### config.mk
export PLATFORM = asap7
export DESIGN_NAME = mac_accumulator
export DESIGN_NICKNAME = d
export VERILOG_FILES = /design/src/rtl/mac_accumulator.sv
export SDC_FILE = /design/constraint.sdc
export NUM_CORES = 1
export LEC_CHECK = 0
export BUFFER_PORTS_ARGS = -buffer_cell BUFx2_ASAP7_75t_R
export CAP_MARGIN = 20
export CORE_UTILIZATION = 55
export CORNER = TC
export CTS_BUF_LIST = BUFx4_ASAP7_75t_R BUFx8_ASAP7_75t_R BUFx16f_ASAP7_75t_R
export CTS_CLUSTER_SIZE = 24
export DETAILED_ROUTE_END_ITERATION = 16
export PLACE_DENSITY = 0.72
export SLEW_MARGIN = 10
export SYNTH_ARGS = -nofsm -noshare
export SYNTH_HDL_FRONTEND = slang
export SYNTH_SLANG_ARGS = --single-unit
### constraint.sdc
# times in ps, capacitances in fF
create_clock -name clk -period 1750 [get_ports clk]
set_input_delay 175 -clock clk [delete_from_list [all_inputs] [get_ports clk]]
set_output_delay 175 -clock clk [all_outputs]
set_load 1 [all_outputs]
### src/rtl/mac_accumulator.sv
// Pipelined signed multiply-accumulate stage.
// Operand pairs arrive on a valid/ready input. Their scaled products are summed
// per vector (the vector ends at in_last), and one rescaled, truncated result per
// vector leaves on a valid/ready output. The pipeline is S1 (operands), then
// S2 (product), then the accumulator and output register.
module mac_accumulator #(
  parameter int A_WIDTH    = 16,
  parameter int B_WIDTH    = 16,
  parameter int PROD_SCALE = 0,
  parameter int ACC_WIDTH  = 32,
  parameter int OUT_WIDTH  = 16,
  parameter int OUT_SCALE  = 8,
  parameter int CNT_WIDTH  = 8
) (
  input  logic                 clk,
  input  logic                 arst_n_in,
  input  logic                 clear,
  input  logic [A_WIDTH-1:0]   in_a,
  input  logic [B_WIDTH-1:0]   in_b,
  input  logic                 in_last,
  input  logic                 in_valid,
  output logic                 in_ready,
  output logic [OUT_WIDTH-1:0] out_data,
  output logic [CNT_WIDTH-1:0] out_count,
  output logic                 out_valid,
  input  logic                 out_ready
);

  // The product is formed wide enough for both the full-precision result and
  // the accumulator, so the sign extension before truncation is exact.
  localparam int PROD_W = A_WIDTH + B_WIDTH;
  localparam int WIDE_W = (ACC_WIDTH > PROD_W) ? ACC_WIDTH : PROD_W;
  localparam logic [CNT_WIDTH-1:0] CNT_MAX = '1;

  logic                        stall;

  logic                        s1_valid;
  logic                        s1_last;
  logic signed [A_WIDTH-1:0]   s1_a;
  logic signed [B_WIDTH-1:0]   s1_b;

  logic                        s2_valid;
  logic                        s2_last;
  logic signed [ACC_WIDTH-1:0] s2_prod;

  logic signed [ACC_WIDTH-1:0] acc;
  logic                        first;
  logic [CNT_WIDTH-1:0]        count;

  logic signed [WIDE_W-1:0]    a_ext;
  logic signed [WIDE_W-1:0]    b_ext;
  logic signed [WIDE_W-1:0]    prod_full;
  logic signed [ACC_WIDTH-1:0] prod_acc;
  logic signed [ACC_WIDTH-1:0] acc_base;
  logic signed [ACC_WIDTH-1:0] acc_next;
  logic [CNT_WIDTH-1:0]        count_inc;

  // A result that is held and not consumed freezes the whole pipeline.
  assign stall    = out_valid && !out_ready;
  assign in_ready = !stall;

  // Product, running sum and saturating beat count for the beat in S2.
  // NOTE: each signal is assigned exactly once on every path. That keeps the block purely combinational, so no latch is inferred.
  always_comb begin
    a_ext     = WIDE_W'(s1_a);
    b_ext     = WIDE_W'(s1_b);
    prod_full = a_ext * b_ext;
    prod_acc  = ACC_WIDTH'(prod_full >>> PROD_SCALE);
    acc_base  = first ? '0 : acc;
    acc_next  = acc_base + s2_prod;
    count_inc = (count == CNT_MAX) ? count : count + CNT_WIDTH'(1);
  end

  // S1: capture the operands of an accepted beat. A bubble is captured when no beat is accepted.
  // NOTE: non-blocking assignments let every stage sample its predecessor's value from before the edge.
  always_ff @(posedge clk or negedge arst_n_in) begin
    if (!arst_n_in) begin
      s1_valid <= 1'b0;
      s1_last  <= 1'b0;
      s1_a     <= '0;
      s1_b     <= '0;
    end else if (clear) begin
      s1_valid <= 1'b0;
    end else if (!stall) begin
      s1_valid <= in_valid;
      s1_last  <= in_last;
      s1_a     <= in_a;
      s1_b     <= in_b;
    end
  end

  // S2: register the scaled product truncated to accumulator width.
  always_ff @(posedge clk or negedge arst_n_in) begin
    if (!arst_n_in) begin
      s2_valid <= 1'b0;
      s2_last  <= 1'b0;
      s2_prod  <= '0;
    end else if (clear) begin
      s2_valid <= 1'b0;
    end else if (!stall) begin
      s2_valid <= s1_valid;
      s2_last  <= s1_last;
      s2_prod  <= prod_acc;
    end
  end

  // Accumulator: fold each product into the vector sum and restart after the last beat.
  always_ff @(posedge clk or negedge arst_n_in) begin
    if (!arst_n_in) begin
      acc   <= '0;
      first <= 1'b1;
      count <= '0;
    end else if (clear) begin
      first <= 1'b1;
      count <= '0;
    end else if (!stall && s2_valid) begin
      acc <= acc_next;
      if (s2_last) begin
        first <= 1'b1;
        count <= '0;
      end else begin
        first <= 1'b0;
        count <= count_inc;
      end
    end
  end

  // Output register: load a finished vector, or drop valid once the held result is consumed.
  always_ff @(posedge clk or negedge arst_n_in) begin
    if (!arst_n_in) begin
      out_valid <= 1'b0;
      out_data  <= '0;
      out_count <= '0;
    end else if (clear) begin
      out_valid <= 1'b0;
    end else if (!stall) begin
      if (s2_valid && s2_last) begin
        out_valid <= 1'b1;
        out_data  <= OUT_WIDTH'(acc_next >>> OUT_SCALE);
        out_count <= count_inc;
      end else begin
        out_valid <= 1'b0;
      end
    end
  end

endmodule

Yosys cells after proc, flatten, opt, wreduce, memory -nomap -nowiden --
Cells that the tools add are included.
Cells by class: bitwise operators 2, eq/ne operators 2, add/subtract/negate cells 2, muxes and demuxes 15, multiply operators 1, reduce and logical (&&, ||, !) cells 9
Operators by type and width (number):
- 32-bit adder | 1
- 16-bit by 16-bit multiplier with 32-bit output | 1
- 32-bit two-way mux | 1
- 8-bit two-way mux | 4
- 1-bit two-way mux | 10
- 8-bit by 1-bit adder with 8-bit output (second input constant) | 1
- 8-bit == test (second input constant) | 1
- 2-bit AND reduction | 2
- 1-bit logical AND | 3
- 3-bit AND reduction | 1
- 1-bit logical NOT | 2
- 2-bit inequality test (second input constant) | 1
- 1-bit NOT | 2
- 2-bit nonzero test | 1
Word-level totals: output and inout port bits 26, flip-flop bits (word level) 134

Depth between registers and ports, before layout --
Gate-level depths: netlist (run 1).
depth after elaboration 6, gate-level depth with buffers 28

Worst setup path after synthesis (run 1) --
No wires, ideal clock.
path kind reg-to-reg, start register s1_b[1], end register s2_prod[22], slack 750.3 ps, data required time 1731.1 ps, cell stages (with the launch flop) 27, buffers on the path 2, arrival time 980.8 ps, setup time 18.9 ps, path through DFFASRHQNx1 > BUFx2 > BUFx2 > NOR2x1 > FAx1 > XNOR2x2 > AND3x1 > NOR2x1 > FAx1 > INVx1 > FAx1 > OR3x1 > OR4x1 > OA211x2 > AO22x1 > NAND2x1 > FAx1 > MAJx2 > OA21x2 > OR4x1 > AO211x2 > AO21x1 > AO221x1 > MAJx2 > MAJx2 > XNOR2x2 > OA21x2
Between the ends: word-level cells in the longest chain between the ends 1
RTL lines:
- start: declaration | line 40 | logic signed [B_WIDTH-1:0] s1_b;
- start signal: assignment | line 88 | s1_b <= in_b;
- 16-bit by 16-bit multiplier with 32-bit output | line 67 | prod_full = a_ext * b_ext;
- end signal: assignment | line 103 | s2_prod <= prod_acc;
- end: declaration | line 44 | logic signed [ACC_WIDTH-1:0] s2_prod;
No other way between the ends. A chain may end at the register's enable or synchronous reset.

Worst setup path in the final report (run 1) --
Ends and elaborated chain as after synthesis.

==> results of run 1 <==
path summary, 6_finish.rpt:
path	from	to	slack [ps]
worst max register to register	s1_b[1]$_DFFE_PN0P_	s2_prod[22]$_DFFE_PN0P_	625
worst min register to register	out_count[7]$_DFFE_PN0P_	out_count[7]$_DFFE_PN0P_	58
worst min-delay path	out_count[7]$_DFFE_PN0P_	out_count[7]$_DFFE_PN0P_	58
worst max-delay path	s1_b[1]$_DFFE_PN0P_	s2_prod[22]$_DFFE_PN0P_	625
min in group asynchronous	arst_n_in	out_data[6]$_DFFE_PN0P_	90
max in group asynchronous	arst_n_in	s1_b[10]$_DFFE_PN0P_	1506
worst reg2reg max path, stage by stage (launching register included):
cell	delay, ps
DFFASRHQNx1_ASAP7_75t_R	153
NOR2x1_ASAP7_75t_R	55
FAx1_ASAP7_75t_R	60
INVx1_ASAP7_75t_R	21
FAx1_ASAP7_75t_R	143
INVx1_ASAP7_75t_R	43
AND3x1_ASAP7_75t_R	39
FAx1_ASAP7_75t_R	69
XOR2x2_ASAP7_75t_R	46
FAx1_ASAP7_75t_R	85
INVx1_ASAP7_75t_R	43
FAx1_ASAP7_75t_R	39
MAJx2_ASAP7_75t_R	38
OA21x2_ASAP7_75t_R	27
OR4x1_ASAP7_75t_R	47
AO211x2_ASAP7_75t_R	30
AO21x1_ASAP7_75t_R	21
AO221x1_ASAP7_75t_R	34
MAJx2_ASAP7_75t_R	31
MAJx2_ASAP7_75t_R	28
XNOR2x2_ASAP7_75t_R	28
OA21x2_ASAP7_75t_R	20
cell families after synthesis:
family                   Yosys count  share of synthesized area [%]
buffers and inverters            443                          10.79
adder cells (fa/ha/maj)          204                          19.22
AO/OA/AOI/OAI                    263                          13.82
other                              1                        0.02104
flip-flops                       118                          21.51
XOR/XNOR                         139                          10.76
AND/OR/NAND/NOR                  558                          23.87
power groups by stage:
stage,combinational [mW],sequential [mW],clock (mW)
floorplan,1.00,0.131,0
global placement,1.05,0.155,0
detailed placement,1.06,0.156,0
CTS,1.06,0.154,0.116
global route,1.11,0.157,0.119
finish,1.05,0.155,0.114
flip-flops by register name, indices dropped and copies added (netlist names):
register,count
acc,24
s2_prod,24
out_data,16
s1_a,16
s1_b,16
count,8
out_count,8
first,1
out_valid,1
s1_last,1
s1_valid,1
s2_last,1
s2_valid,1
per-stage QoR:
step           instances  cell area (µm²)  power (mW)
6_report            1987            222.6       1.322
5_1_grt             1987            222.6       1.382
4_1_cts             1987            222.6       1.328
3_5_place_dp        1955            215.1       1.213
3_3_place_gp        1955            215.1       1.202
2_1_floorplan       1843            213.0       1.135
layer usage:
| layer | share of wire (%) | up-vias | GRT usage [%] |
|---|---|---|---|
| M7 | 0 | - | 0 |
| M6 | 0.079 | 0 | 0 |
| M5 | 1.4 | 4 | 1.668 |
| M4 | 9.6 | 60 | 2.467 |
| M3 | 52 | 751 | 21.84 |
| M2 | 37 | 7824 | 25.13 |
| M1 | - | 4990 | - |
cells in the final DEF (no fill, tap or decap), types with 7 or more instances in the layout:
cell type | netlist | routed
OR3x1_ASAP7_75t_R | 50 | 50
FAx1_ASAP7_75t_R | 181 | 181
AND2x2_ASAP7_75t_R | 64 | 64
NAND2x1_ASAP7_75t_R | 48 | 48
TIEHIx1_ASAP7_75t_R | 1 | 118
OAI21x1_ASAP7_75t_R | 16 | 16
AOI211x1_ASAP7_75t_R | 7 | 7
INVx1_ASAP7_75t_R | 342 | 342
XNOR2x2_ASAP7_75t_R | 85 | 85
OA211x2_ASAP7_75t_R | 10 | 10
BUFx3_ASAP7_75t_R | 3 | 8
AND3x1_ASAP7_75t_R | 32 | 32
AO221x1_ASAP7_75t_R | 9 | 9
AO21x1_ASAP7_75t_R | 103 | 103
BUFx16f_ASAP7_75t_R | 0 | 16
OR2x2_ASAP7_75t_R | 57 | 57
BUFx2_ASAP7_75t_R | 97 | 62
AO32x1_ASAP7_75t_R | 7 | 7
DFFASRHQNx1_ASAP7_75t_R | 118 | 118
XOR2x2_ASAP7_75t_R | 48 | 48
NOR2x1_ASAP7_75t_R | 275 | 275
MAJx2_ASAP7_75t_R | 23 | 23
AOI21x1_ASAP7_75t_R | 16 | 16
OA21x2_ASAP7_75t_R | 69 | 69
OR4x1_ASAP7_75t_R | 14 | 14
layout make-up:
cell class	instances	area (µm²)	area share (%)
clock buffer	17	5.234	2.351
clock inverter	15	2.318	1.041
inverter	342	14.96	6.720
multi-input combinational	1164	140.7	63.21
sequential	118	44.73	20.09
tap	142	4.141	1.860
tie	118	5.161	2.318
timing repair buffer	71	5.365	2.410
==> impl_summary.txt, run 1 <==
----------------------------------------------------
[Final layout]
  Diode count ... 0
  Total number of nets in the final design ... 2,051
  Fraction of layout instances using a drive strength above 1 ... 25.75%
  FILL cells ... 2,051
  Final core occ ... 59.90%
  Layout-stage area growth over the synthesis result ... 7.068%

[CTS]
  Clk root buf ... BUFx4_ASAP7_75t_R
  Cts repair resizes ... 0
  CTS tree ... built
  Later-pin clock latency in the skew report ... 111 ps
  Hold-fix buffer count after cts ... 0
  Setup fix buffers added after clock tree synthesis ... 0
  Clock buffer count from CTS ... 17
  Deepest clock path buffer count ... 2
  Sinks on Clock Net ... 118
  Clock transition at the register clock pins on the worst setup and hold paths after CTS ... 15 ps
  H-tree levels ... 4

[STA]
  Ratio of final minimum period to clock period ... 64.28%
  Highest attainable clock frequency ... 889.0 MHz
  Minimum hold slack ... 57.94 ps
  Sum of negative setup slack ... 0 ps
  Max Slew Vio Count ... 0
  Number of failing hold endpoints at the final stage ... 0
  Final setup vio count ... 0
  Transition time of the tightest slew-check pin ... ~240 ps
  Post-route worst setup slack ... approximately 630 ps
  RSZ-0062 raised after global routing ... false
  Worst max-slew margin expressed relative to the limit ... 23.51%
  Clock skew after layout ... 10.41 ps
  Final period demand of the worst path ... roughly 1100 ps

[Pwr]
  Leak Pwr ... 153.1 nW
  Sequential power share ... 11.7%
  Pwr per Cell Area ... 5937 mW/mm²
  Switching share of power ... 44.74%
  Portion of total power attributed to combinational logic ... 79.6%
  Clk pwr share ... 8.7%
  Worst vdd rail ir drop ... around 2.8 mV
  Pint ... 0.7303 mW
  Psw ... 0.5913 mW

[Yosys]
  Cell area after synthesis ... 207.9 µm²
  Register bit count reported by yosys ... 118
  Sequential element share of the synthesized area ... 21.51%
  Number of warning messages in the yosys log ... 1
  Most instantiated library cell after synthesis ... INVx1_ASAP7_75t_R
  Cell type with the highest aggregate area in the netlist ... DFFASRHQNx1_ASAP7_75t_R
  Number of instances in the synthesized netlist ... ~1,700
  Most frequent cells after synthesis ... 342 x INVx1_ASAP7_75t_R, 275 x NOR2x1_ASAP7_75t_R, 181 x FAx1_ASAP7_75t_R, 118 x DFFASRHQNx1_ASAP7_75t_R, 103 x AO21x1_ASAP7_75t_R
  Async set-or-reset flop fraction in the synthesized netlist ... between 90% and 100%
  Top cells by area in the synthesized netlist ... DFFASRHQNx1_ASAP7_75t_R 22%, FAx1_ASAP7_75t_R 18%, NOR2x1_ASAP7_75t_R 12%
  Synth top area share ... between 20% and 30%
  Avg Synthesized Cell Area ... 0.1205 µm²
  Synth unique cells ... 43
  Primary FF master, synth ... DFFASRHQNx1_ASAP7_75t_R

[Detailed routing]
  Drc violations ... 0
  Total number of vias ... 13,630
  Wire length on M3 ... 1.978 mm
  WL/cell ... roughly 1.9 µm
  Length of routed M4 wiring ... 363 µm
  Detailed-router iteration count before antenna repair ... 4
  Via density per instance ... 6.859
  Number of design-rule violations left by the first detailed-router iteration ... roughly 420
  Length of routed wiring on M2 ... approximately 1.4 mm
  Number of nets with antenna violations after detailed routing ... 0
  Detailed Route WL ... 3.797 mm

[Floorplanning]
  Die footprint ... 459.8 µm²
  Number of placement rows ... 71
  Die H ... 21.44 µm
  Area of the core region ... roughly 370 µm²
  Die W ... 21.44 µm
  Initial core utilization ... 55.95%
  Boundary pin count ... 64

[GRT]
  Pin count of the biggest net entering global routing ... 65
  Vias in the first global route ... 13,000
  Overflow after GRT ... 0
  Global-route usage over all layers ... 10.49%
  Wire length of the first global-routing pass ... ~6.3 mm

[Status]
  Status ... complete, no violations

[Setup path]
  Worst-path maximum fanout ... 21
  Crit-path cells ... NOR2x1 -> FAx1 -> INVx1 -> FAx1 -> INVx1 -> AND3x1 -> FAx1 -> XOR2x2 -> FAx1 -> INVx1 -> FAx1 -> MAJx2 -> OA21x2 -> OR4x1 -> AO211x2 -> AO21x1 -> AO221x1 -> MAJx2 -> MAJx2 -> XNOR2x2 -> OA21x2
  Depth of the critical timing path with buffers and inverters included ... 21
  Worst setup SP type ... register
  Buffers and inverters on the worst path ... 3
  Endpoint arrival time on the critical path ... 1211 ps
  Setup Crit Path Kind ... reg2reg
  Type of destination of the critical path ... register
  Required time at the worst-slack endpoint ... about 1800 ps
  Stage delay of the slowest cell on the critical path ... roughly 150 ps
  Worst-path cell with the longest stage delay ... DFFASRHQNx1_ASAP7_75t_R
  Critical path's top delay family ... adder cells
  Critical path's most frequent cell ... FAx1_ASAP7_75t_R
  Length in cells of the worst reg-to-reg path ... 21

[Placement]
  Final weighted congestion in routability-driven placement ... 0.5832
  Post-detail-place hpwl ... about 3 mm
  Count of buffers from port buffering ... 63
  Post-placement setup slack ... 642.8 ps

[Flow run]
  Total of max-cap violations ... 0

[Hold path]
  Worst hold-check path type ... reg2reg
  Depth of the worst hold-timing path ... 1

----------------------------------------------------
No activity file was read; power rests on OpenSTA's default activity.
==> inputs of run 2 (changes only) <==
Clock period 1750 ps to 1070 ps, I/O delays scaled along.
==> impl_summary.txt, run 2 (synthesized netlist as in run 1, its figures left out) <==
----------------------------------------------------
[GRT]
  Vias in the first global route ... 13,090
  Pin count of the biggest net entering global routing ... 65
  Global-route usage over all layers ... 10.40%
  Wire length of the first global-routing pass ... around 6.3 mm
  Overflow after GRT ... 0

[Placement]
  Final weighted congestion in routability-driven placement ... between 0.5 and 0.6
  Cell count after placement ... 1,979
  Post-detail-place hpwl ... ~3 mm
  Area after detailed placement ... 217.1 µm²
  Post-placement setup slack ... between 100 and 150 ps
  Count of buffers from port buffering ... 63

[STA]
  Highest attainable clock frequency ... roughly 1000 MHz
  Transition time of the tightest slew-check pin ... around 230 ps
  Number of failing hold endpoints at the final stage ... 0
  RSZ-0062 raised after global routing ... false
  Ratio of final minimum period to clock period ... between 90% and 100%
  Worst max-slew margin expressed relative to the limit ... 28.84%
  Sum of negative setup slack ... 0 ps
  Final setup vio count ... 0
  Final period demand of the worst path ... 971.5 ps
  Clock skew after layout ... about 9.1 ps
  Post-route worst setup slack ... between 90 and 100 ps
  Max Slew Vio Count ... 0
  Minimum hold slack ... 19.63 ps

[Pwr]
  Worst vdd rail ir drop ... around 4.1 mV
  Leak Pwr ... 155.5 nW
  Power consumption ... 2.170 mW
  Pwr per Cell Area ... between 9000 and 10,000 mW/mm²

[CTS]
  Clock buffer count from CTS ... 17
  Clock transition at the register clock pins on the worst setup and hold paths after CTS ... 15 ps
  CTS tree ... built
  Cts repair resizes ... 0
  Sinks on Clock Net ... 118
  Clk root buf ... BUFx4_ASAP7_75t_R
  Hold-fix buffer count after cts ... 0
  Deepest clock path buffer count ... 2
  Later-pin clock latency in the skew report ... roughly 110 ps
  Setup fix buffers added after clock tree synthesis ... 0
  H-tree levels ... 4

[Setup path]
  Buffers and inverters on the worst path ... 2
  Critical path's top delay family ... adder cells
  Type of destination of the critical path ... register
  Required time at the worst-slack endpoint ... 1156 ps
  Worst setup SP type ... register
  Setup Crit Path Kind ... reg2reg
  Worst-path cell with the longest stage delay ... FAx1_ASAP7_75t_R
  Endpoint arrival time on the critical path ... around 1100 ps
  Worst-path maximum fanout ... 18
  Stage delay of the slowest cell on the critical path ... 79 ps

[Floorplanning]
  Die H ... approximately 21 µm
  Initial core utilization ... 55.95%
  Die footprint ... 459.8 µm²
  Area of the core region ... 371.6 µm²
  Die W ... 21.44 µm
  Boundary pin count ... 64
  Number of placement rows ... 71

[Final layout]
  Registers with the most flip-flops ... acc: 24 flops, s2_prod: 24 flops
  Leading cell type in the layout, fill and taps excluded ... INVx1_ASAP7_75t_R
  Total number of nets in the final design ... 2,075
  Layout-stage area growth over the synthesis result ... 7.713%
  Diode count ... 0
  Finished Cell Area ... 224.0 µm²
  Fraction of layout instances using a drive strength above 1 ... 26.70%
  Final core occ ... 60.27%
  Commonest non-fill, non-tap cells in the layout ... 342 x INVx1_ASAP7_75t_R, 275 x NOR2x1_ASAP7_75t_R, 181 x FAx1_ASAP7_75t_R
  Filler-free cell count of the finished design ... 2,011

[Flow run]
  Total of max-cap violations ... 0

[Detailed routing]
  WL/cell ... 1.870 µm
  Drc violations ... 0
  Length of routed wiring on M2 ... 1.370 mm
  Via density per instance ... 6.800
  Detailed Route WL ... 3.761 mm
  Detailed-router iteration count before antenna repair ... 4
  Length of routed M4 wiring ... 351 µm
  Total number of vias ... 13,670
  Number of nets with antenna violations after detailed routing ... 0
  Wire length on M3 ... 1.994 mm
  Number of design-rule violations left by the first detailed-router iteration ... 368

[Status]
  Status ... complete, no violations

[Hold path]
  Worst hold-check path type ... in2reg

----------------------------------------------------
## run 2: changes by cell type in the layout (fill, tap and decap cells not counted), sizes merged
cell     change
CKINVDC      -3
BUF         +25
INV          +2
## run 2: final cells by class
cell class	count	area, µm²
clock inverters	14	1.443
repair buffers	95	7.407
multi-input cells	1164	140.7
tie cells	118	5.161
inverters	342	14.96
fillers	1993	147.7
flip-flops and latches	118	44.73
well taps	142	4.141
clock buffers	18	5.409
## run 2: report_power, final
| part | switching [mW] | internal [mW] | leakage, nW | total [mW] |
|---|---|---|---|---|
| Combinational | 0.844 | 0.900 | 125 | 1.74 |
| Clock | 0.0712 | 0.115 | 9.99 | 0.186 |
| Sequential | 0.0561 | 0.183 | 20.6 | 0.240 |
## run 2: worst register-to-register path, delay by kind of cell, from the launching register on
family | cells | stage delay, ps
flops | 1 | 75
simple gates | 7 | 232
buf+inv | 2 | 67
compound gates | 7 | 201
xor+xnor | 3 | 114
fa+ha+maj | 6 | 262
## run 2: path summary, 6_finish.rpt
check	startpoint	end	slack [ps]	cells after the start
max reg2reg	s1_b[1]$_DFFE_PN0P_	s2_prod[22]$_DFFE_PN0P_	98	25
max in group asynchronous	arst_n_in	s1_b[13]$_DFFE_PN0P_	847	2
min	in_b[10]	s1_b[10]$_DFFE_PN0P_	20	2
min reg2reg	out_count[7]$_DFFE_PN0P_	out_count[7]$_DFFE_PN0P_	59	1
max	s1_b[1]$_DFFE_PN0P_	s2_prod[22]$_DFFE_PN0P_	98	25
min in group asynchronous	arst_n_in	out_data[9]$_DFFE_PN0P_	21	1
## run 2: routing by layer
| metal | GRT usage (%) | vias to the layer above | share of wire, % |
|---|---|---|---|
| M2 | 24.45 | 7849 | 36 |
| M4 | 2.043 | 57 | 9.3 |
| M6 | 0 | 0 | 0 |
| M1 | - | 5038 | - |
| M3 | 22.44 | 730 | 53 |
| M7 | 0 | - | 0 |
| M5 | 1.500 | 0 | 1.2 |
==> inputs of run 3 (changes only) <==
Settings changed: BUFFER_PORTS_ARGS -buffer_cell BUFx2_ASAP7_75t_R to unset, DONT_BUFFER_PORTS set to 1, PLACE_DENSITY 0.72 to 0.71.
==> impl_summary.txt, run 3 (synthesized netlist as in run 1, its figures left out) <==
----------------------------------------------------
[Status]
  Status ... complete, no violations

[CTS]
  Sinks on Clock Net ... 118
  Clock buffer count from CTS ... 17
  Clock transition at the register clock pins on the worst setup and hold paths after CTS ... 15 ps
  Clk root buf ... BUFx4_ASAP7_75t_R
  Later-pin clock latency in the skew report ... around 110 ps
  Deepest clock path buffer count ... 2
  H-tree levels ... 4
  CTS tree ... built

[Floorplanning]
  Boundary pin count ... 64
  Die H ... roughly 21 µm
  Area of the core region ... 371.6 µm²
  Number of placement rows ... ~70
  Die footprint ... about 460 µm²
  Initial core utilization ... between 50% and 60%
  Die W ... 21.44 µm

[Final layout]
  Fraction of layout instances using a drive strength above 1 ... 25.58%
  Diode count ... 0
  FILL cells ... 2,035
  Leading cell type in the layout, fill and taps excluded ... INVx1_ASAP7_75t_R
  Total number of nets in the final design ... 2,047
  Commonest non-fill, non-tap cells in the layout ... 342 x INVx1_ASAP7_75t_R, 275 x NOR2x1_ASAP7_75t_R, 181 x FAx1_ASAP7_75t_R
  Sequential cell area ... 44.73 µm²
  Multi-input gate area ... about 140 µm²
  Layout-stage area growth over the synthesis result ... 7.104%
  Registers with the most flip-flops ... acc: 24 flops, s2_prod: 24 flops

[STA]
  Ratio of final minimum period to clock period ... 90.94%
  Sum of negative setup slack ... 0 ps
  Minimum hold slack ... 5.542 ps
  Max Slew Vio Count ... 0
  Worst max-slew margin expressed relative to the limit ... 13.43%
  RSZ-0062 raised after global routing ... false
  Final period demand of the worst path ... roughly 970 ps
  Number of failing hold endpoints at the final stage ... 0
  Clock skew after layout ... around 7.3 ps
  Final setup vio count ... 0
  Transition time of the tightest slew-check pin ... 277.0 ps
  Highest attainable clock frequency ... a little over 1000 MHz

[Setup path]
  Crit-path cells ... BUFx3 -> NOR2x1 -> XNOR2x2 -> XNOR2x2 -> FAx1 -> BUFx3 -> INVx1 -> AND3x1 -> FAx1 -> XOR2x2 -> FAx1 -> INVx1 -> FAx1 -> MAJx2 -> OA21x2 -> OR4x1 -> AO211x2 -> AO21x1 -> AO221x1 -> MAJx2 -> MAJx2 -> XNOR2x2 -> OA21x2
  FF-to-FF setup slack ... around 97 ps
  Setup Crit Path Kind ... reg2reg
  Stage delay of the slowest cell on the critical path ... 87 ps
  R2R Path End ... s2_prod[22]$_DFFE_PN0P_
  Endpoint arrival time on the critical path ... ~1100 ps
  Worst-path maximum fanout ... 13
  CP endpoint ... s2_prod[22]$_DFFE_PN0P_
  Worst setup SP type ... register
  Required time at the worst-slack endpoint ... 1155 ps
  Worst-path cell with the longest stage delay ... FAx1_ASAP7_75t_R
  Crit. Startpoint ... s1_a[2]$_DFFE_PN0P_
  Length in cells of the worst reg-to-reg path ... 23
  Type of destination of the critical path ... register
  Worst reg2reg startpoint ... s1_a[2]$_DFFE_PN0P_
  Critical path's most frequent cell ... FAx1_ASAP7_75t_R

[Detailed routing]
  WL/cell ... around 1.9 µm
  Length of routed M4 wiring ... 336 µm
  Wire length on M3 ... 2.003 mm
  Total number of vias ... 13,590
  Detailed Route WL ... 3.828 mm
  Via density per instance ... 6.853
  Length of routed wiring on M2 ... around 1.4 mm
  Number of design-rule violations left by the first detailed-router iteration ... approximately 320
  Max Used Layer ... M5
  Detailed-router iteration count before antenna repair ... 6
  Drc violations ... 0
  Number of nets with antenna violations after detailed routing ... 0

[GRT]
  Pin count of the biggest net entering global routing ... 119
  Wire length of the first global-routing pass ... 6.387 mm
  Overflow after GRT ... 0
  Vias in the first global route ... approximately 13,000
  Global-route usage over all layers ... 10.52%

[Pwr]
  Pwr per Cell Area ... 9704 mW/mm²
  Pint ... 1.192 mW
  Switching share of power ... 44.82%
  Worst vdd rail ir drop ... 4.109 mV
  Clk pwr share ... approximately 9%
  Sequential power share ... between 10% and 20%
  Psw ... 0.9687 mW
  Leak Pwr ... 153.7 nW
  Portion of total power attributed to combinational logic ... 80.2%

[Hold path]
  Worst hold-check path type ... in2reg

[Placement]
  Post-detail-place hpwl ... 2.992 mm
  Final weighted congestion in routability-driven placement ... 0.5851
  Count of buffers from port buffering ... 0

[Flow run]
  Total of max-cap violations ... 0

----------------------------------------------------
## run 3: cell types whose count changed in the layout (fill, tap and decap cells not counted)
cell	before	now
INVx5_ASAP7_75t_R	4	3
BUFx3_ASAP7_75t_R	33	35
INVx2_ASAP7_75t_R	3	1
BUFx2_ASAP7_75t_R	62	31
BUFx8_ASAP7_75t_R	1	2
CKINVDCx6p67_ASAP7_75t_R	0	2
INVx3_ASAP7_75t_R	3	2
INVx6_ASAP7_75t_R	2	4
## run 3: critical path, delay by kind of cell (launching register included)
kind | cells | cell delay (ps)
and+or+nand+nor | 3 | 106
xor gates and xnor gates | 4 | 145
AOI/OAI and AO/OA | 5 | 133
DFF | 1 | 78
buffers and inverters | 4 | 137
adders and majority gates | 7 | 348
## run 3: worst min-delay path by stage
stage / startpoint / endpoint / slack [ps] / cells after the start
6_report: in_a[1] / s1_a[1]$_DFFE_PN0P_ / 6 / 1
5_1_grt: in_a[1] / s1_a[1]$_DFFE_PN0P_ / 0.2 / 1
4_1_cts: in_b[5] / s1_b[5]$_DFFE_PN0P_ / 0.05 / 1
3_5_place_dp: out_count[7]$_DFFE_PN0P_ / out_count[7]$_DFFE_PN0P_ / 58 / 1
3_3_place_gp: out_count[7]$_DFFE_PN0P_ / out_count[7]$_DFFE_PN0P_ / 59 / 1
2_1_floorplan: out_count[7]$_DFFE_PN0P_ / out_count[7]$_DFFE_PN0P_ / 56 / 1
## run 3: what timing repair did
| item | CTS | global route |
|---|---|---|
| hold buffers | 22 | 10 |
| setup buffers | 0 | 0 |
| endpoints found under the hold margin | 139 | 10 |
## run 3: final cells by class
class                   count  area share (%)
multi-input cells        1164           63.19
flip-flops and latches    118           20.09
inverters                 342           6.717
repair buffers             67           2.468
clock buffers              18           2.429
tie cells                 118           2.318
well taps                 142           1.859
clock inverters            14          0.9362
## run 3: power groups by stage
stage                     Combinational (mW)  Sequential, mW  Clock (mW)
after floorplan                         1.64           0.215           0
after global placement                  1.72           0.238           0
after detailed placement                1.74           0.239           0
after CTS                               1.75           0.237       0.194
after global routing                    1.83           0.241       0.199
final                                   1.73           0.237       0.192
## run 3: metal layers
layer	track usage (%)	vias to the layer above
M7	0	-
M5	1.738	0
M4	2.136	63
M2	24.91	7812
M1	-	4975
M3	22.34	740
M6	0	0
## run 3: metrics by stage
step	power, mW	utilization [%]	std cells	area (µm²)	setup slack [ps]
after floorplan	1.856	-	1843	213.0	70.34
after global placement	1.957	57.25	1919	212.8	123.9
after detailed placement	1.980	57.25	1919	212.8	106.8
after CTS	2.176	59.73	1973	222.0	93.62
after global routing	2.268	59.92	1983	222.7	64.46
final	2.161	59.92	1983	222.7	96.93
